File: config.mk
export PLATFORM = asap7
export DESIGN_NAME = codec_init_seq
export DESIGN_NICKNAME = d
export VERILOG_FILES = /design/src/rtl/codec_init_seq.sv
export SDC_FILE = /design/constraint.sdc
export NUM_CORES = 1
export LEC_CHECK = 0
export BUFFER_PORTS_ARGS = -buffer_cell BUFx4_ASAP7_75t_R
export CAP_MARGIN = 20
export CORE_MARGIN = 2
export CORE_UTILIZATION = 30
export CORNER = BC
export DETAILED_ROUTE_END_ITERATION = 6
export HOLD_SLACK_MARGIN = 3.0
export SLEW_MARGIN = 20
export SYNTH_ARGS = -nofsm -noshare
export SYNTH_HDL_FRONTEND = slang
export SYNTH_SLANG_ARGS = --single-unit
File: constraint.sdc
# times in ps, capacitances in fF
create_clock -name sys_clk -period 400 [get_ports sys_clk]
set_input_delay 20 -clock sys_clk [delete_from_list [all_inputs] [get_ports sys_clk]]
set_output_delay 20 -clock sys_clk [all_outputs]
set_load 1 [all_outputs]
File: src/rtl/codec_init_seq.sv
// Codec register-table initialiser: walks NUM_REGS {reg, val} table entries and writes each
// to the codec through an external I2C byte engine, retrying on NACK or command timeout.
module codec_init_seq #(
  parameter logic [6:0]  DEV_ADDR   = 7'h1A,
  parameter int unsigned NUM_REGS   = 10,
  parameter int unsigned RETRY_MAX  = 2,
  parameter int unsigned TIMEOUT    = 1023,
  parameter int unsigned GAP_CYCLES = 15
) (
  input  logic        sys_clk,
  input  logic        rst_n,
  input  logic        go_i,
  output logic        busy_o,
  output logic        done_o,
  output logic        error_o,
  output logic [3:0]  err_index_o,
  output logic [3:0]  tbl_addr_o,
  input  logic [15:0] tbl_data_i,
  output logic        i2c_start_o,
  output logic        i2c_stop_o,
  output logic        i2c_write_o,
  output logic [7:0]  i2c_data_o,
  input  logic        i2c_cmd_done_i,
  input  logic        i2c_cmd_status_i
);

  localparam int unsigned RetryW = (RETRY_MAX > 0) ? $clog2(RETRY_MAX + 1) : 1;
  localparam int unsigned WaitW  = (TIMEOUT > 1) ? $clog2(TIMEOUT + 1) : 1;
  localparam int unsigned CntW   = (GAP_CYCLES > 2) ? $clog2(GAP_CYCLES + 1) : 2;
  localparam logic [RetryW-1:0] RetryLast = RetryW'(RETRY_MAX);
  localparam logic [WaitW-1:0]  WaitLast  = WaitW'(TIMEOUT);
  localparam logic [CntW-1:0]   GapLast   = CntW'((GAP_CYCLES > 0) ? GAP_CYCLES - 1 : 0);
  localparam logic [3:0]        IdxLast   = 4'(NUM_REGS - 1);

  typedef enum logic [3:0] {
    StIdle, StFetch, StStart, StB0, StB1, StB2, StStop, StGap, StDone, StFail
  } state_e;

  state_e            state_q, state_d;
  logic [3:0]        index_q, index_d;
  logic [RetryW-1:0] retry_q, retry_d;
  logic [WaitW-1:0]  wait_q, wait_d;
  logic [CntW-1:0]   cnt_q, cnt_d;
  logic [15:0]       entry_q, entry_d;
  logic              nack_q, nack_d;
  logic              error_q, error_d;
  logic [3:0]        err_index_q, err_index_d;
  logic              start_q, start_d;
  logic              stop_q, stop_d;
  logic              write_q, write_d;
  logic [7:0]        data_q, data_d;
  logic              timeout;
  logic              abort;
  logic              issue_start;

  assign timeout = (wait_q == WaitLast);

  always_comb begin
    state_d     = state_q;
    index_d     = index_q;
    retry_d     = retry_q;
    wait_d      = wait_q;
    cnt_d       = cnt_q;
    entry_d     = entry_q;
    nack_d      = nack_q;
    error_d     = error_q;
    err_index_d = err_index_q;
    start_d     = 1'b0;
    stop_d      = 1'b0;
    write_d     = write_q;
    data_d      = data_q;
    abort       = 1'b0;
    issue_start = 1'b0;

    unique case (state_q)
      StIdle: begin
        if (go_i) begin
          state_d     = StFetch;
          index_d     = '0;
          retry_d     = '0;
          cnt_d       = '0;
          error_d     = 1'b0;
          err_index_d = '0;
        end
      end
      // Table data lags tbl_addr by one cycle, so sample on the second FETCH cycle.
      StFetch: begin
        if (cnt_q == CntW'(1)) begin
          entry_d     = tbl_data_i;
          issue_start = 1'b1;
        end else begin
          cnt_d = cnt_q + 1'b1;
        end
      end
      StStart: begin
        if (!start_q) begin
          if (i2c_cmd_done_i) begin
            state_d = StB0;
            write_d = 1'b1;
            data_d  = {DEV_ADDR, 1'b0};
            wait_d  = '0;
          end else if (timeout) begin
            abort = 1'b1;
          end else begin
            wait_d = wait_q + 1'b1;
          end
        end
      end
      StB0, StB1, StB2: begin
        if (i2c_cmd_done_i) begin
          wait_d  = '0;
          write_d = 1'b0;
          if (i2c_cmd_status_i) begin
            abort = 1'b1;
          end else if (state_q == StB0) begin
            state_d = StB1;
            write_d = 1'b1;
            data_d  = entry_q[15:8];
          end else if (state_q == StB1) begin
            state_d = StB2;
            write_d = 1'b1;
            data_d  = entry_q[7:0];
          end else begin
            state_d = StStop;
            stop_d  = 1'b1;
          end
        end else if (timeout) begin
          abort = 1'b1;
        end else begin
          wait_d = wait_q + 1'b1;
        end
      end
      // A STOP that never completes still ends the attempt; the engine owns bus recovery.
      StStop: begin
        if (!stop_q) begin
          if (i2c_cmd_done_i || timeout) begin
            state_d = StGap;
            cnt_d   = '0;
          end else begin
            wait_d = wait_q + 1'b1;
          end
        end
      end
      StGap: begin
        if (cnt_q == GapLast) begin
          if (nack_q) begin
            if (retry_q < RetryLast) begin
              retry_d     = retry_q + 1'b1;
              issue_start = 1'b1;
            end else begin
              state_d     = StFail;
              error_d     = 1'b1;
              err_index_d = index_q;
            end
          end else if (index_q == IdxLast) begin
            state_d = StDone;
          end else begin
            state_d = StFetch;
            index_d = index_q + 4'd1;
            retry_d = '0;
            cnt_d   = '0;
          end
        end else begin
          cnt_d = cnt_q + 1'b1;
        end
      end
      StDone:  state_d = StIdle;
      StFail:  state_d = StIdle;
      default: state_d = StIdle;
    endcase

    if (issue_start) begin
      state_d = StStart;
      start_d = 1'b1;
      wait_d  = '0;
      nack_d  = 1'b0;
    end
    if (abort) begin
      state_d = StStop;
      stop_d  = 1'b1;
      write_d = 1'b0;
      wait_d  = '0;
      nack_d  = 1'b1;
    end
  end

  always_ff @(posedge sys_clk or negedge rst_n) begin
    if (!rst_n) begin
      state_q     <= StIdle;
      index_q     <= '0;
      retry_q     <= '0;
      wait_q      <= '0;
      cnt_q       <= '0;
      entry_q     <= '0;
      nack_q      <= 1'b0;
      error_q     <= 1'b0;
      err_index_q <= '0;
      start_q     <= 1'b0;
      stop_q      <= 1'b0;
      write_q     <= 1'b0;
      data_q      <= '0;
    end else begin
      state_q     <= state_d;
      index_q     <= index_d;
      retry_q     <= retry_d;
      wait_q      <= wait_d;
      cnt_q       <= cnt_d;
      entry_q     <= entry_d;
      nack_q      <= nack_d;
      error_q     <= error_d;
      err_index_q <= err_index_d;
      start_q     <= start_d;
      stop_q      <= stop_d;
      write_q     <= write_d;
      data_q      <= data_d;
    end
  end

  assign busy_o      = !(state_q inside {StIdle, StDone, StFail});
  assign done_o      = (state_q == StDone);
  assign error_o     = error_q;
  assign err_index_o = err_index_q;
  assign tbl_addr_o  = index_q;
  assign i2c_start_o = start_q;
  assign i2c_stop_o  = stop_q;
  assign i2c_write_o = write_q;
  assign i2c_data_o  = data_q;

endmodule

# ---- Word level (Yosys, flattened, before mapping)
# Cells that the tools add are included.
# W data, S select, Z words.
dict set report op_classes {
  add_sub_neg 4
  n_lt_le_gt_ge 1
  eq_ne 45
  n_mux 86
  reduce_logical 20
}
# cell n
set op_table {}
lappend op_table {{$mux W4} 26}
lappend op_table {{$mux W10} 7}
lappend op_table {{$mux W8} 6}
lappend op_table {{$ne A4 B4 Y1 const B} 9}
lappend op_table {{$pmux W10 S3} 1}
lappend op_table {{$mux W1} 29}
lappend op_table {{$ne A3 B3 Y1 const B} 9}
lappend op_table {{$ne A2 B2 Y1 const B} 13}
lappend op_table {{$pmux W4 S6} 1}
lappend op_table {{$eq A4 B3 Y1 const B} 4}
lappend op_table {{$eq A4 B4 Y1 const B} 4}
lappend op_table {{$pmux W4 S2} 2}
lappend op_table {{$pmux W4 S4} 1}
lappend op_table {{$pmux W8 S2} 1}
lappend op_table {{$reduce_and A5 Y1} 3}
lappend op_table {{$mux W2} 7}
lappend op_table {{$add A10 B1 Y10 const B} 1}
lappend op_table {{$eq A10 B10 Y1 const B} 1}
lappend op_table {{$reduce_and A10 Y1} 1}
lappend op_table {{$add A4 B1 Y4 const B} 2}
lappend op_table {{$eq A4 B1 Y1 const B} 2}
lappend op_table {{$eq A4 B2 Y1 const B} 2}
lappend op_table {{$pmux W1 S2} 4}
lappend op_table {{$reduce_and A4 Y1} 2}
lappend op_table {{other kinds (15)} 18}
dict set report word_totals {
  reg_bits 57
  in_bits 21
  output_inout_bits 22
  word_cells 169
}

# ---- Longest topological paths before layout
# Gate-level depths: netlist (run 1).
dict set report depth {
  ltp_word 8
  mapped_depth 10
  depth_no_buf 6
}

# ---- Worst setup path after synthesis (run 1)
# No wires, ideal clock.
dict set report synth_path {
  kind {flip-flop to flip-flop}
  start {reg state_q[0]}
  end {reg retry_q[1]}
  arrival_time_ps 215.9
  required_ps 385.4
  slack_ps 169.4
  path_stages_with_launch 8
  path_buffers 2
  cell_sequence {DFFASRHQNx1 > BUFx4f > OR4x1 > OR5x1 > BUFx3 > OA211x2 > NOR3x1 > AO21x2}
}
dict set report synth_via {
  elab_chain_cells 3
  word_cells_on_any_way 9
  cone_classes {eq/ne (5); mux (1); reduce/logical (3)}
}
# item line
set synth_rtl {}
lappend synth_rtl {{start: declaration} 39} ;# state_e state_q, state_d;
lappend synth_rtl {{start signal: assignment} 189} ;# state_q <= StIdle;
lappend synth_rtl {{start signal: assignment} 203} ;# state_q <= state_d;
lappend synth_rtl {{$eq A4 B3 Y1 or $logic_not A4 Y1 (tied branches)} 75} ;# unique case (state_q)
lappend synth_rtl {{$ne A3 B3 Y1 (no line) (tied with other cells)} n/a}
lappend synth_rtl {{$reduce_and A5 Y1 (no line)} n/a}
lappend synth_rtl {{end signal: assignment} 205} ;# retry_q <= retry_d;
lappend synth_rtl {{end: declaration} 41} ;# logic [RetryW-1:0] retry_q, retry_d;
# Parallel ways exist; a longest one is shown, timed or not.
# A chain may end at the register's enable or synchronous reset.

# ---- Worst setup path in the final report (run 1)
dict set report layout_path {
  start {reg state_q[0]}
  end {reg wait_q[9]}
}
dict set report layout_via {
  elab_chain_cells 5
  word_cells_on_any_way 18
  cone_classes {eq/ne (10); mux (5); reduce/logical (3)}
}
# item line
set layout_rtl {}
lappend layout_rtl {{$eq A4 B2 Y1 or $eq A4 B3 Y1 (tied branches)} 75}
lappend layout_rtl {{$reduce_or A3 Y1} 75}
lappend layout_rtl {{$pmux W1 S2 or $pmux W10 S3 (tied branches)} 75}
lappend layout_rtl {{$ne A4 B4 Y1 (no line) (tied with other cells)} n/a}
lappend layout_rtl {{$reduce_and A4 Y1 (no line) or $mux W10 (tied branches)} n/a}
lappend layout_rtl {{end signal: assignment} 206} ;# wait_q <= wait_d;
lappend layout_rtl {{end: declaration} 42} ;# logic [WaitW-1:0] wait_q, wait_d;
# Parallel ways exist; a longest one is shown, timed or not.

==> results_tabular.tex, run 1 <==
\begin{tabular}{lr}
\hline
Metric & Value \\
\hline
\multicolumn{2}{l}{\textbf{Outcome}} \\
\quad Status & finished, final reports clean \\
\multicolumn{2}{l}{\textbf{Power and ir drop}} \\
\quad Switching pwr & 0.461 mW \\
\quad Ratio of total power to cell area & roughly 18000 mW/mm\^{}2 \\
\quad Sequential cell fraction of total power & 0.325 \\
\quad Combinational share of power & 0.516 \\
\quad Leakage & 29.5 nW \\
\quad Sw frac & 0.416 \\
\quad Power Internal & 0.648 mW \\
\quad Maximum VDD drop & between 0.003 and 0.004 V \\
\quad Clock network power share & 0.159 \\
\multicolumn{2}{l}{\textbf{Clock network}} \\
\quad CTS H-Tree Depth & 3 \\
\quad Post-CTS setup buffer count & 0 \\
\quad Clock buffer depth & 2 \\
\quad Root Buffer Master & BUFx4 \\
\quad Clock latency at the later pin of the worst-skew pair & between 40 and 50 ps \\
\quad Clock buffer count from CTS & 9 \\
\quad CTS tree & built \\
\quad Clock Pin Slew Worst Setup and Hold Paths & roughly 16 ps \\
\quad TritonCTS Sinks & 57 \\
\multicolumn{2}{l}{\textbf{Critical path}} \\
\quad Standard cell with the maximum stage delay on the critical path & DFFASRHQNx1 \\
\quad CP max FO & 16 \\
\quad Buffers \& Inverters on Critical Path & 1 \\
\quad Cell chain of the critical path & INVx1 -> AND4x1 -> OA211x2 -> OR3x1 -> OR2x2 -> AO32x1 \\
\quad Delay contributed by the slowest stage of the critical path & about 72 ps \\
\quad Crit path capture type & register \\
\quad Sort of element at the start of the critical path & register \\
\quad Data arrival time of the worst path & between 300 and 400 ps \\
\quad Req. time, crit path & 433 ps \\
\quad Category of the critical setup timing path & reg -> reg \\
\quad Kind of cell adding the most delay to the critical path & simple AND/OR/NAND/NOR gates \\
\multicolumn{2}{l}{\textbf{STA}} \\
\quad Max-slew violation count & 0 \\
\quad RSZ-0062 raised after global routing & no \\
\quad Achievable clock frequency & 3.34 GHz \\
\quad Worst Tran Pin Value & 119 ps \\
\quad Rel. slew slack & 0.629 \\
\quad Post-route clock skew & between 2 and 3 ps \\
\quad Final setup vio count & 0 \\
\quad Summed negative setup slack over all endpoints & 0 ps \\
\quad Part of the cycle the worst path needs & 0.749 \\
\quad Clock period minus worst slack & 300 ps \\
\quad Number of endpoints with negative hold slack in the final report & 0 \\
\multicolumn{2}{l}{\textbf{Layout}} \\
\quad Nets & 491 \\
\quad Post-layout instance count excluding filler cells & 567 \\
\quad Share of final-layout standard cells stronger than drive strength 1 & 0.333 \\
\quad Synth-to-Final Area Change & 24.2\% \\
\quad Final antenna diode count & 0 \\
\quad Most frequent cells in the layout & 57 x DFFASRHQNx1, 57 x TIEHIx1, 51 x BUFx4, 43 x INVx1 \\
\multicolumn{2}{l}{\textbf{Routing}} \\
\quad Routed Wire Length & 1.02 mm \\
\quad M2 WL & 407 um \\
\quad WL per Instance & approximately 1.8 um \\
\quad Detailed-routed wire length on M3 & 494 um \\
\quad Via count & 3642 \\
\quad DRT iter0 DRCs & 91 \\
\quad Antenna Violating Nets Remaining & 0 \\
\quad M4 WL post-DR & 92 um \\
\quad Drt first pass iters & 4 \\
\quad DRC violations left & 0 \\
\quad Via density & between 6 and 7 \\
\multicolumn{2}{l}{\textbf{Die}} \\
\quad Top-level I/O count & 43 \\
\quad Die Area & 279 um\^{}2 \\
\quad Floorplan Core Area & around 160 um\^{}2 \\
\quad Die Height & 16.7 um \\
\quad Num rows & 46 \\
\quad Chip Width & approximately 17 um \\
\quad Initial core utilization & 0.308 \\
\multicolumn{2}{l}{\textbf{Global routing}} \\
\quad Pin count of the biggest net entering global routing & 58 \\
\quad Wire length of the first global-routing pass & between 1.5 and 2 mm \\
\quad Vias in the first global route & 3310 \\
\quad Overall routing resource usage & 0.0451 \\
\quad Global route overflow & 0 \\
\multicolumn{2}{l}{\textbf{Yosys}} \\
\quad Gate count after technology mapping & 344 \\
\quad Distinct cell type count after synthesis & 37 \\
\quad Share of synthesized area occupied by flip-flops and latches & 0.447 \\
\quad Leading register cell type out of synthesis & DFFASRHQNx1 \\
\quad Proportion of register bits with asynchronous set or reset after synthesis & 1.00 \\
\quad Synthesis warning total & 1 \\
\quad Syn Std Cell Area & 48.3 um\^{}2 \\
\quad Mapped Avg Cell Area & approximately 0.14 um\^{}2 \\
\quad Post-synthesis register bit count & 57 \\
\multicolumn{2}{l}{\textbf{Place}} \\
\quad Weighted congestion reported at the end of routability-driven placement & 0.572 \\
\quad Post-detail-place hpwl & 736 um \\
\quad Total of buffers placed on input and output ports & between 40 and 50 \\
\quad Number of placed instances, taps included & 515 \\
\multicolumn{2}{l}{\textbf{Min path}} \\
\quad Type of the tightest min-delay check & in -> reg \\
\multicolumn{2}{l}{\textbf{Flow run}} \\
\quad Count of max-cap constraint violations & 0 \\
\hline
\end{tabular}
==> kinds of logic after synthesis <==
group / Yosys count / synth area share
other: 1 / 0.000905
DFF: 57 / 0.447
buffers and inverters: 64 / 0.0838
and+or+nand+nor: 112 / 0.214
AOI/OAI and AO/OA: 110 / 0.254
==> flip-flops by register name (all words and copies together) (netlist names) <==
name / count
entry_q: 16
tbl_addr_o: 4
i2c_start_o: 1
i2c_stop_o: 1
err_index_o: 4
nack_q: 1
state_q: 4
cnt_q: 4
wait_q: 10
error_o: 1
i2c_write_o: 1
i2c_data_o: 8
retry_q: 2
==> cell type report <==
class / instances / area (um^2)
clock inverters: 4 / 0.306
fillers: 770 / 96.9
flip-flops and latches: 57 / 21.6
multi-input cells: 222 / 22.6
clock buffers: 12 / 1.40
inverters: 45 / 2.00
repair buffers: 78 / 6.91
tie cells: 57 / 2.49
well taps: 92 / 2.68
==> through the flow <==
| stage | utilization | hold slack, ps | total power [mW] | worst slack, ps | cell area, um^2 |
|---|---|---|---|---|---|
| global placement | 0.355 | 39.6 | 0.924 | 112 | 55.7 |
| detailed placement | 0.355 | 39.9 | 0.929 | 107 | 55.7 |
| floorplan | - | 3.10 | 0.858 | 169 | 50.8 |
| finish | 0.383 | 6.74 | 1.11 | 100 | 60.0 |
| global route | 0.383 | 3.32 | 1.15 | 91.7 | 60.0 |
| CTS | 0.382 | 4.91 | 1.11 | 104 | 60.0 |
==> path summary, 6_finish.rpt <==
kind                                            from                        end  slack, ps  cells past startpoint
min                                 i2c_cmd_status_i       i2c_stop_o$_DFF_PN0_          7                      4
min reg2reg                i2c_data_o[0]$_DFFE_PN0P_  i2c_data_o[0]$_DFFE_PN0P_         39                      1
max                           state_q[0]$_DFFE_PN0P_      wait_q[9]$_DFFE_PN0P_        100                      6
max reg2reg                   state_q[0]$_DFFE_PN0P_      wait_q[9]$_DFFE_PN0P_        100                      6
max in group asynchronous                      rst_n      wait_q[6]$_DFFE_PN0P_        356                      3
min in group asynchronous                      rst_n       cnt_q[1]$_DFFE_PN0P_         12                      3
==> per-layer routing <==
layer  global-route usage  part of all wire
M2                 0.0983              0.40
M3                 0.0856              0.48
M4                 0.0214             0.090
M5                 0.0154             0.024
M6                      0                 0
M7                      0                 0
==> timing repair <==
item,in CTS,in global routing
gates resized for setup,0,0
hold buffers,35,1
hold endpoints to repair,75,4
==> tightest hold or removal path: stages <==
cell and delay [ps]:
BUFx2 10, BUFx4 18, OR4x1 13, NAND2x1 6
==> Yosys cell counts, types with 3 or more instances <==
cell type,count,share of area
AND2x2,16,0.029
INVx1,43,0.039
BUFx6f,5,0.015
OA211x2,16,0.039
AOI21x1,9,0.022
OR3x1,5,0.0090
AO221x1,3,0.0090
AND4x1,6,0.013
AO21x1,37,0.067
AOI211x1,3,0.011
BUFx2,9,0.014
OR4x1,7,0.015
OAI21x1,5,0.012
OAI22x1,9,0.027
NAND2x1,12,0.022
OA21x2,11,0.023
AO32x1,11,0.027
OR2x2,10,0.018
NOR2x1,31,0.056
AND3x1,15,0.027
DFFASRHQNx1,57,0.45
==> power by group through the flow <==
| stage | clock network, mW | logic [mW] | registers, mW |
|---|---|---|---|
| CTS | 0.179 | 0.574 | 0.360 |
| detailed placement | 0 | 0.565 | 0.364 |
| global route | 0.186 | 0.601 | 0.365 |
| floorplan | 0 | 0.523 | 0.335 |
| global placement | 0 | 0.560 | 0.364 |
| finish | 0.176 | 0.572 | 0.360 |
(Power assumes the default switching activity.)
==> run 2, diff against run 1 <==
==> constraint.sdc (replaced) <==
# times in ps, capacitances in fF
create_clock -name sys_clk -period 275 [get_ports sys_clk]
set_input_delay 13.75 -clock sys_clk [delete_from_list [all_inputs] [get_ports sys_clk]]
set_output_delay 13.75 -clock sys_clk [all_outputs]
set_load 1 [all_outputs]
==> run 2 against run 1 <==
Compared with the run above: non-clock buffer count increased by 12; maximum frequency up 20%; global-route usage rose by 0.13 points; combinational power grew 58%; first-iteration DRC count shrank 3.3%; register-to-register slack worse by 74 ps; critical endpoint is now wait_q[0]$_DFFE_PN0P_; largest power group unchanged.
==> results_tabular.tex, run 2 (synthesized netlist as in run 1, its figures left out) <==
\begin{tabular}{lr}
\hline
Metric & Value \\
\hline
\multicolumn{2}{l}{\textbf{Min path}} \\
\quad Depth of the worst hold-timing path & 4 (unchanged) \\
\quad Type of the tightest min-delay check & in -> reg (unchanged) \\
\quad Hold\_sp & tbl\_data\_i[11] (was i2c\_cmd\_status\_i) \\
\quad Worst-case hold path end point & entry\_q[11]\$\_DFFE\_PN0P\_ (was i2c\_stop\_o\$\_DFF\_PN0\_) \\
\multicolumn{2}{l}{\textbf{Power and ir drop}} \\
\quad Maximum VDD drop & 0.00481 V (was 0.00374 V) \\
\quad Leakage & 30.8 nW (was 29.5 nW) \\
\quad Ratio of total power to cell area & 27400 mW/mm\^{}2 (was 18500 mW/mm\^{}2) \\
\quad Total power & 1.68 mW (was 1.11 mW) \\
\multicolumn{2}{l}{\textbf{Critical path}} \\
\quad Crit path capture type & register (unchanged) \\
\quad Dominant cell type by count on the critical path & BUFx3 \\
\quad Cell count along the critical path & 7 (was 6) \\
\quad Worst R2R Path Depth & 7 (was 6) \\
\quad Sort of element at the start of the critical path & register (unchanged) \\
\quad Req. time, crit path & 308 ps (was 433 ps) \\
\quad CP max FO & 11 (was 16) \\
\quad Buffers \& Inverters on Critical Path & 2 (was 1) \\
\quad Kind of cell adding the most delay to the critical path & flip-flops (was simple AND/OR/NAND/NOR gates) \\
\quad Data arrival time of the worst path & 282 ps (was 333 ps) \\
\quad R2r startpoint & state\_q[3]\$\_DFFE\_PN0P\_ (was state\_q[0]\$\_DFFE\_PN0P\_) \\
\quad Reg-to-reg endpoint & wait\_q[0]\$\_DFFE\_PN0P\_ (was wait\_q[9]\$\_DFFE\_PN0P\_) \\
\quad Category of the critical setup timing path & reg -> reg (unchanged) \\
\quad Delay contributed by the slowest stage of the critical path & 66 ps (was 72 ps) \\
\quad Standard cell with the maximum stage delay on the critical path & DFFASRHQNx1 (unchanged) \\
\quad R2R Setup Slk & 26 ps (was 100 ps) \\
\quad Cell chain of the critical path & BUFx3 -> AND5x1 -> AO22x2 -> OR3x1 -> BUFx3 -> OA211x2 -> AO21x1 (was INVx1 -> AND4x1 -> OA211x2 -> OR3x1 -> OR2x2 -> AO32x1) \\
\multicolumn{2}{l}{\textbf{Place}} \\
\quad Post-detail-place hpwl & 776 um (was 736 um) \\
\quad Weighted congestion reported at the end of routability-driven placement & 0.577 (was 0.572) \\
\quad Total of buffers placed on input and output ports & 42 (unchanged) \\
\quad Post-Place Cell Area & 56.7 um\^{}2 (was 55.7 um\^{}2) \\
\multicolumn{2}{l}{\textbf{Die}} \\
\quad Die Area & 279 um\^{}2 (unchanged) \\
\quad Num rows & 46 (unchanged) \\
\quad Die Height & 16.7 um (unchanged) \\
\quad Chip Width & 16.7 um (unchanged) \\
\quad Top-level I/O count & 43 (unchanged) \\
\quad Initial core utilization & 0.308 (unchanged) \\
\quad Floorplan Core Area & 157 um\^{}2 (unchanged) \\
\multicolumn{2}{l}{\textbf{Clock network}} \\
\quad Post-CTS setup buffer count & 0 (unchanged) \\
\quad Clock latency at the later pin of the worst-skew pair & 47 ps (was 48 ps) \\
\quad Count of instances resized after the clock tree is built & 0 (unchanged) \\
\quad Clock buffer depth & 2 (unchanged) \\
\quad Clock Pin Slew Worst Setup and Hold Paths & 15 ps (was 16 ps) \\
\quad CTS tree & built (unchanged) \\
\quad Post-CTS Hold Fix Bufs & 37 (was 35) \\
\quad CTS H-Tree Depth & 3 (unchanged) \\
\quad Root Buffer Master & BUFx4 (unchanged) \\
\quad TritonCTS Sinks & 57 (unchanged) \\
\quad Clock buffer count from CTS & 9 (unchanged) \\
\multicolumn{2}{l}{\textbf{STA}} \\
\quad Post-route clock skew & 3.12 ps (was 2.92 ps) \\
\quad Part of the cycle the worst path needs & 0.905 (was 0.749) \\
\quad Worst Tran Pin Value & 194 ps (was 119 ps) \\
\quad Max-slew violation count & 0 (unchanged) \\
\quad Clock period minus worst slack & 249 ps (was 300 ps) \\
\quad RSZ-0062 raised after global routing & no (unchanged) \\
\quad Rel. slew slack & 0.394 (was 0.629) \\
\quad Summed negative setup slack over all endpoints & 0 ps (unchanged) \\
\quad Achievable clock frequency & 4.02 GHz (was 3.34 GHz) \\
\quad Number of endpoints with negative hold slack in the final report & 0 (unchanged) \\
\quad Worst hold slack after final layout & 7.34 ps (was 6.74 ps) \\
\quad Final setup vio count & 0 (unchanged) \\
\multicolumn{2}{l}{\textbf{Routing}} \\
\quad Via density & 6.43 (was 6.42) \\
\quad Drt first pass iters & 4 (unchanged) \\
\quad Antenna Violating Nets Remaining & 0 (unchanged) \\
\quad WL per Instance & 1.81 um (was 1.80 um) \\
\quad Via count & 3721 (was 3642) \\
\quad Top routing layer used & M7 \\
\quad DRT iter0 DRCs & 88 (was 91) \\
\quad Routed Wire Length & 1.05 mm (was 1.02 mm) \\
\quad M4 WL post-DR & 88 um (was 92 um) \\
\quad M2 WL & 428 um (was 407 um) \\
\quad DRC violations left & 0 (unchanged) \\
\quad Detailed-routed wire length on M3 & 498 um (was 494 um) \\
\multicolumn{2}{l}{\textbf{Flow run}} \\
\quad Count of max-cap constraint violations & 0 (unchanged) \\
\multicolumn{2}{l}{\textbf{Global routing}} \\
\quad Overall routing resource usage & 0.0464 (was 0.0451) \\
\quad Pin count of the biggest net entering global routing & 58 (unchanged) \\
\quad Vias in the first global route & 3358 (was 3310) \\
\quad Global route overflow & 0 (unchanged) \\
\quad Wire length of the first global-routing pass & 1.69 mm (was 1.64 mm) \\
\multicolumn{2}{l}{\textbf{Layout}} \\
\quad Final antenna diode count & 0 (unchanged) \\
\quad Most flop-heavy register & entry\_q (unchanged) \\
\quad Synth-to-Final Area Change & 26.8\% (was 24.2\%) \\
\quad Share of final-layout standard cells stronger than drive strength 1 & 0.349 (was 0.333) \\
\quad Nets & 503 (was 491) \\
\quad Design area & 61.3 um\^{}2 (was 60.0 um\^{}2) \\
\quad Most frequent cells in the layout & 57 x DFFASRHQNx1, 57 x TIEHIx1, 51 x BUFx4, 43 x INVx1, 38 x BUFx2 (was 57 x DFFASRHQNx1, 57 x TIEHIx1, 51 x BUFx4, 43 x INVx1) \\
\quad Number of flip-flops under the largest register name & 16 (unchanged) \\
\multicolumn{2}{l}{\textbf{Outcome}} \\
\quad Status & finished, final reports clean (unchanged) \\
\hline
\end{tabular}
## run 2: cell types whose count changed in the layout (fill, tap and decap cells not counted)
cell and change:
BUFx2 +1, INVx3 -1, INVx4 -1, BUFx12 +1, INVx5 +1, BUFx6f +1, BUFx3 +10
## run 2: worst min-delay path, stage by stage
cell and delay, ps:
BUFx2 10, BUFx4 17, BUFx2 12, AO21x1 14
## run 2: stage by stage
stage	setup WS (ps)	util	instances
final	26.0	0.391	579
after global routing	19.8	0.391	579
after CTS	28.5	0.391	579
after detailed placement	30.6	0.361	526
after global placement	32.3	0.361	526
after floorplan	44.4	-	400
## run 2: worst max-delay path by stage
| stage | from | end |
|---|---|---|
| after floorplan | state_q[0]$_DFFE_PN0P_ | retry_q[1]$_DFFE_PN0P_ |
| after global placement | state_q[3]$_DFFE_PN0P_ | wait_q[0]$_DFFE_PN0P_ |
| after detailed placement | state_q[3]$_DFFE_PN0P_ | wait_q[0]$_DFFE_PN0P_ |
| after CTS | state_q[3]$_DFFE_PN0P_ | wait_q[0]$_DFFE_PN0P_ |
| after global routing | state_q[3]$_DFFE_PN0P_ | wait_q[0]$_DFFE_PN0P_ |
| final | state_q[3]$_DFFE_PN0P_ | wait_q[0]$_DFFE_PN0P_ |
## run 2: metal layers
| layer | vias up | GRT usage |
|---|---|---|
| M1 | 1423 | - |
| M2 | 2061 | 0.103 |
| M3 | 199 | 0.0879 |
| M4 | 34 | 0.0187 |
| M5 | 2 | 0.0165 |
| M6 | 2 | 0 |
| M7 | - | 0.00142 |
## run 2: cell type report
type / count / area [um^2]
fillers: 793 / 95.6
multi-input cells: 222 / 22.6
flip-flops and latches: 57 / 21.6
repair buffers: 90 / 8.00
well taps: 92 / 2.68
tie cells: 57 / 2.49
inverters: 45 / 2.00
clock buffers: 13 / 1.63
clock inverters: 3 / 0.248
## run 2: where the power goes
group / total [mW] / switching [mW] / internal, mW
registers: 0.499 / 0.0894 / 0.409
clock network: 0.278 / 0.124 / 0.154
logic: 0.903 / 0.468 / 0.435
==> run 3, diff against run 2 <==
--- a/config.mk
+++ b/config.mk
@@ -5,6 +5,7 @@
 export SDC_FILE = /design/constraint.sdc
 export NUM_CORES = 1
 export LEC_CHECK = 0
+export ABC_AREA = 1
 export BUFFER_PORTS_ARGS = -buffer_cell BUFx4_ASAP7_75t_R
 export CAP_MARGIN = 20
 export CORE_MARGIN = 2
==> run 3 against run 2 <==
Compared with the run above: synthesized cell count up 16%; maximum frequency down 3.2%; cell count up 10%; non-clock buffer count down 9; critical path type unchanged; largest cell class unchanged; largest power group unchanged.
==> results_tabular.tex, run 3 <==
\begin{tabular}{lr}
\hline
Metric & Value \\
\hline
\multicolumn{2}{l}{\textbf{STA}} \\
\quad Clock period minus worst slack & 257 ps (was 249 ps) \\
\quad RSZ-0062 raised after global routing & no (unchanged) \\
\quad Max-slew violation count & 0 (unchanged) \\
\quad Rel. slew slack & 0.386 (was 0.394) \\
\quad Number of endpoints with negative hold slack in the final report & 0 (unchanged) \\
\quad Final setup vio count & 0 (unchanged) \\
\quad Achievable clock frequency & 3.89 GHz (was 4.02 GHz) \\
\quad Summed negative setup slack over all endpoints & 0 ps (unchanged) \\
\quad Part of the cycle the worst path needs & 0.935 (was 0.905) \\
\quad Worst Tran Pin Value & 197 ps (was 194 ps) \\
\quad Post-route clock skew & 3.04 ps (was 3.12 ps) \\
\multicolumn{2}{l}{\textbf{Routing}} \\
\quad DRC violations left & 0 (unchanged) \\
\quad DRT iter0 DRCs & 55 (was 88) \\
\quad WL per Instance & 1.71 um (was 1.81 um) \\
\quad Via count & 3737 (was 3721) \\
\quad Via density & 5.86 (was 6.43) \\
\quad Antenna Violating Nets Remaining & 0 (unchanged) \\
\quad Drt first pass iters & 4 (unchanged) \\
\quad Routed Wire Length & 1.09 mm (was 1.05 mm) \\
\multicolumn{2}{l}{\textbf{Clock network}} \\
\quad CTS tree & built (unchanged) \\
\quad Clock Pin Slew Worst Setup and Hold Paths & 16 ps (was 15 ps) \\
\quad Clock buffer count from CTS & 9 (unchanged) \\
\quad Count of instances resized after the clock tree is built & 0 (unchanged) \\
\quad Clock buffer depth & 2 (unchanged) \\
\quad Post-CTS Hold Fix Bufs & 26 (was 37) \\
\quad Post-CTS setup buffer count & 0 (unchanged) \\
\quad Root Buffer Master & BUFx4 (unchanged) \\
\quad CTS H-Tree Depth & 3 (unchanged) \\
\quad Clock latency at the later pin of the worst-skew pair & 47 ps (about the same) \\
\quad TritonCTS Sinks & 57 (unchanged) \\
\multicolumn{2}{l}{\textbf{Critical path}} \\
\quad Category of the critical setup timing path & reg -> reg (unchanged) \\
\quad Worst R2R Path Depth & 10 (was 7) \\
\quad Sort of element at the start of the critical path & register (unchanged) \\
\quad R2r startpoint & state\_q[3]\$\_DFFE\_PN0P\_ (unchanged) \\
\quad Crit path capture type & register (unchanged) \\
\quad Crit. Startpoint & state\_q[3]\$\_DFFE\_PN0P\_ (unchanged) \\
\quad Data arrival time of the worst path & 291 ps (was 282 ps) \\
\quad Reg-to-reg endpoint & wait\_q[3]\$\_DFFE\_PN0P\_ (was wait\_q[0]\$\_DFFE\_PN0P\_) \\
\quad R2R Setup Slk & 18 ps (was 26 ps) \\
\quad CP max FO & 12 (was 11) \\
\quad Req. time, crit path & 308 ps (about the same) \\
\multicolumn{2}{l}{\textbf{Power and ir drop}} \\
\quad Leakage & 34.6 nW (was 30.8 nW) \\
\quad Total power & 1.68 mW (about the same) \\
\quad Ratio of total power to cell area & 25000 mW/mm\^{}2 (was 27400 mW/mm\^{}2) \\
\quad Maximum VDD drop & 0.00472 V (was 0.00481 V) \\
\multicolumn{2}{l}{\textbf{Flow run}} \\
\quad Count of max-cap constraint violations & 0 (unchanged) \\
\multicolumn{2}{l}{\textbf{Yosys}} \\
\quad Distinct cell type count after synthesis & 29 (was 37) \\
\quad Proportion of register bits with asynchronous set or reset after synthesis & 1.00 (unchanged) \\
\quad Gate count after technology mapping & 400 (was 344) \\
\quad Synth top area share & 0.396 (was 0.447) \\
\quad Post-synthesis register bit count & 57 (unchanged) \\
\quad Library cell with the largest summed area after synthesis & DFFASRHQNx1 (unchanged) \\
\quad Share of synthesized area occupied by flip-flops and latches & 0.396 (was 0.447) \\
\quad Mapped Avg Cell Area & 0.136 um\^{}2 (was 0.141 um\^{}2) \\
\quad Post-synth top cells & 58 x INVx1, 57 x DFFASRHQNx1, 49 x NOR2x1 (was 57 x DFFASRHQNx1, 43 x INVx1, 37 x AO21x1) \\
\quad Syn Std Cell Area & 54.5 um\^{}2 (was 48.3 um\^{}2) \\
\quad Cell types with the largest area share after synthesis & DFFASRHQNx1 40\%, NOR2x1 7.9\%, NAND2x1 6.7\%, NAND3x1 5.6\%, AO21x1 4.8\% (was DFFASRHQNx1 45\%, AO21x1 6.7\%, NOR2x1 5.6\%, INVx1 3.9\%, OA211x2 3.9\%) \\
\quad Most frequently used cell type in the post-synthesis netlist & INVx1 (was DFFASRHQNx1) \\
\quad Leading register cell type out of synthesis & DFFASRHQNx1 (unchanged) \\
\quad Synthesis warning total & 1 (unchanged) \\
\multicolumn{2}{l}{\textbf{Layout}} \\
\quad Post-layout instance count excluding filler cells & 638 (was 579) \\
\quad \# fillers & 859 (was 793) \\
\quad Most frequent cells in the layout & 58 x INVx1, 57 x DFFASRHQNx1, 57 x TIEHIx1, 51 x BUFx4, 49 x NOR2x1 (was 57 x DFFASRHQNx1, 57 x TIEHIx1, 51 x BUFx4, 43 x INVx1, 38 x BUFx2) \\
\quad Nets & 556 (was 503) \\
\quad Synth-to-Final Area Change & 23.7\% (was 26.8\%) \\
\quad Final antenna diode count & 0 (unchanged) \\
\quad Leading cell type in the layout, fill and taps excluded & INVx1 \\
\quad Share of final-layout standard cells stronger than drive strength 1 & 0.296 (was 0.349) \\
\quad Most flop-heavy register & entry\_q (unchanged) \\
\quad Number of flip-flops under the largest register name & 16 (unchanged) \\
\multicolumn{2}{l}{\textbf{Min path}} \\
\quad Depth of the worst hold-timing path & 4 (unchanged) \\
\quad Type of the tightest min-delay check & in -> reg (unchanged) \\
\quad Worst-case hold path end point & entry\_q[8]\$\_DFFE\_PN0P\_ (was entry\_q[11]\$\_DFFE\_PN0P\_) \\
\quad Hold\_sp & tbl\_data\_i[8] (was tbl\_data\_i[11]) \\
\multicolumn{2}{l}{\textbf{Place}} \\
\quad Total of buffers placed on input and output ports & 42 (unchanged) \\
\quad Weighted congestion reported at the end of routability-driven placement & 0.570 (was 0.577) \\
\quad Number of placed instances, taps included & 590 (was 526) \\
\quad Post-detail-place hpwl & 807 um (was 776 um) \\
\multicolumn{2}{l}{\textbf{Die}} \\
\quad Num rows & 49 (was 46) \\
\quad Top-level I/O count & 43 (unchanged) \\
\quad Initial core utilization & 0.308 (about the same) \\
\quad Die Height & 17.5 um (was 16.7 um) \\
\quad Die Area & 306 um\^{}2 (was 279 um\^{}2) \\
\quad Floorplan Core Area & 177 um\^{}2 (was 157 um\^{}2) \\
\quad Chip Width & 17.5 um (was 16.7 um) \\
\multicolumn{2}{l}{\textbf{Global routing}} \\
\quad Overall routing resource usage & 0.0452 (was 0.0464) \\
\quad Vias in the first global route & 3605 (was 3358) \\
\quad Pin count of the biggest net entering global routing & 58 (unchanged) \\
\quad Global route overflow & 0 (unchanged) \\
\quad Wire length of the first global-routing pass & 1.78 mm (was 1.69 mm) \\
\multicolumn{2}{l}{\textbf{Outcome}} \\
\quad Status & finished, final reports clean (unchanged) \\
\hline
\end{tabular}
==> run 3: metrics by stage <==
step	setup slack (ps)	utilization	cell area [um^2]	hold slack (ps)
global placement	29.1	0.357	63.3	35.8
floorplan	44.0	-	57.0	-3.15
detailed placement	26.0	0.357	63.3	35.8
global route	8.14	0.381	67.4	3.21
finish	17.9	0.381	67.4	5.46
CTS	21.5	0.378	67.0	3.04
==> run 3: final cells by class <==
cell class,count,area (um^2),area share
clock inverters,5,0.437,0.00649
clock buffers,11,1.33,0.0197
well taps,98,2.86,0.0424
repair buffers,81,7.23,0.107
inverters,69,3.24,0.0480
tie cells,57,2.49,0.0370
flip-flops and latches,57,21.6,0.320
multi-input cells,260,28.2,0.419
==> run 3: routing by layer <==
layer | vias to the layer above | wire length [um] | GRT usage
M1 | 1489 | - | -
M2 | 2079 | 462 | 0.103
M3 | 137 | 524 | 0.0861
M4 | 32 | 75 | 0.0184
M5 | 0 | 28 | 0.0131
M6 | 0 | 0 | 0
M7 | - | 0 | 0
==> run 3: how the worst max path moves through the flow <==
| stage | end | cells past startpoint | slack, ps |
|---|---|---|---|
| floorplan | wait_q[0]$_DFFE_PN0P_ | 10 | 44 |
| global placement | wait_q[2]$_DFFE_PN0P_ | 11 | 29 |
| detailed placement | wait_q[1]$_DFFE_PN0P_ | 10 | 26 |
| CTS | wait_q[2]$_DFFE_PN0P_ | 11 | 22 |
| global route | wait_q[4]$_DFFE_PN0P_ | 11 | 8 |
| finish | wait_q[3]$_DFFE_PN0P_ | 10 | 18 |
==> run 3: report_power, final <==
group / total, mW / switching, mW / leakage, nW / internal [mW]
registers: 0.459 / 0.0720 / 6.19 / 0.387
clock network: 0.262 / 0.133 / 1.39 / 0.130
logic: 0.963 / 0.609 / 27.1 / 0.354
==> run 3: cells by family (layout without fill, tap and decap cells) <==
logic type	Yosys count	in the layout	share of synthesized area
AOI/OAI and AO/OA	89	89	0.175
xor gates and xnor gates	10	10	0.0294
buffers and inverters	82	166	0.0848
DFF	57	57	0.396
other	1	57	0.000802
and+or+nand+nor	161	161	0.313
==> run 3: critical path, stage by stage (launching register included) <==
cell         delay [ps]
DFFASRHQNx1          64
BUFx3                26
NAND2x2              11
INVx2                16
NAND2x1              14
NOR2x1               10
NOR2x1               16
OAI21x1              16
NOR2x2               33
NAND3x1              17
NAND2x2              12
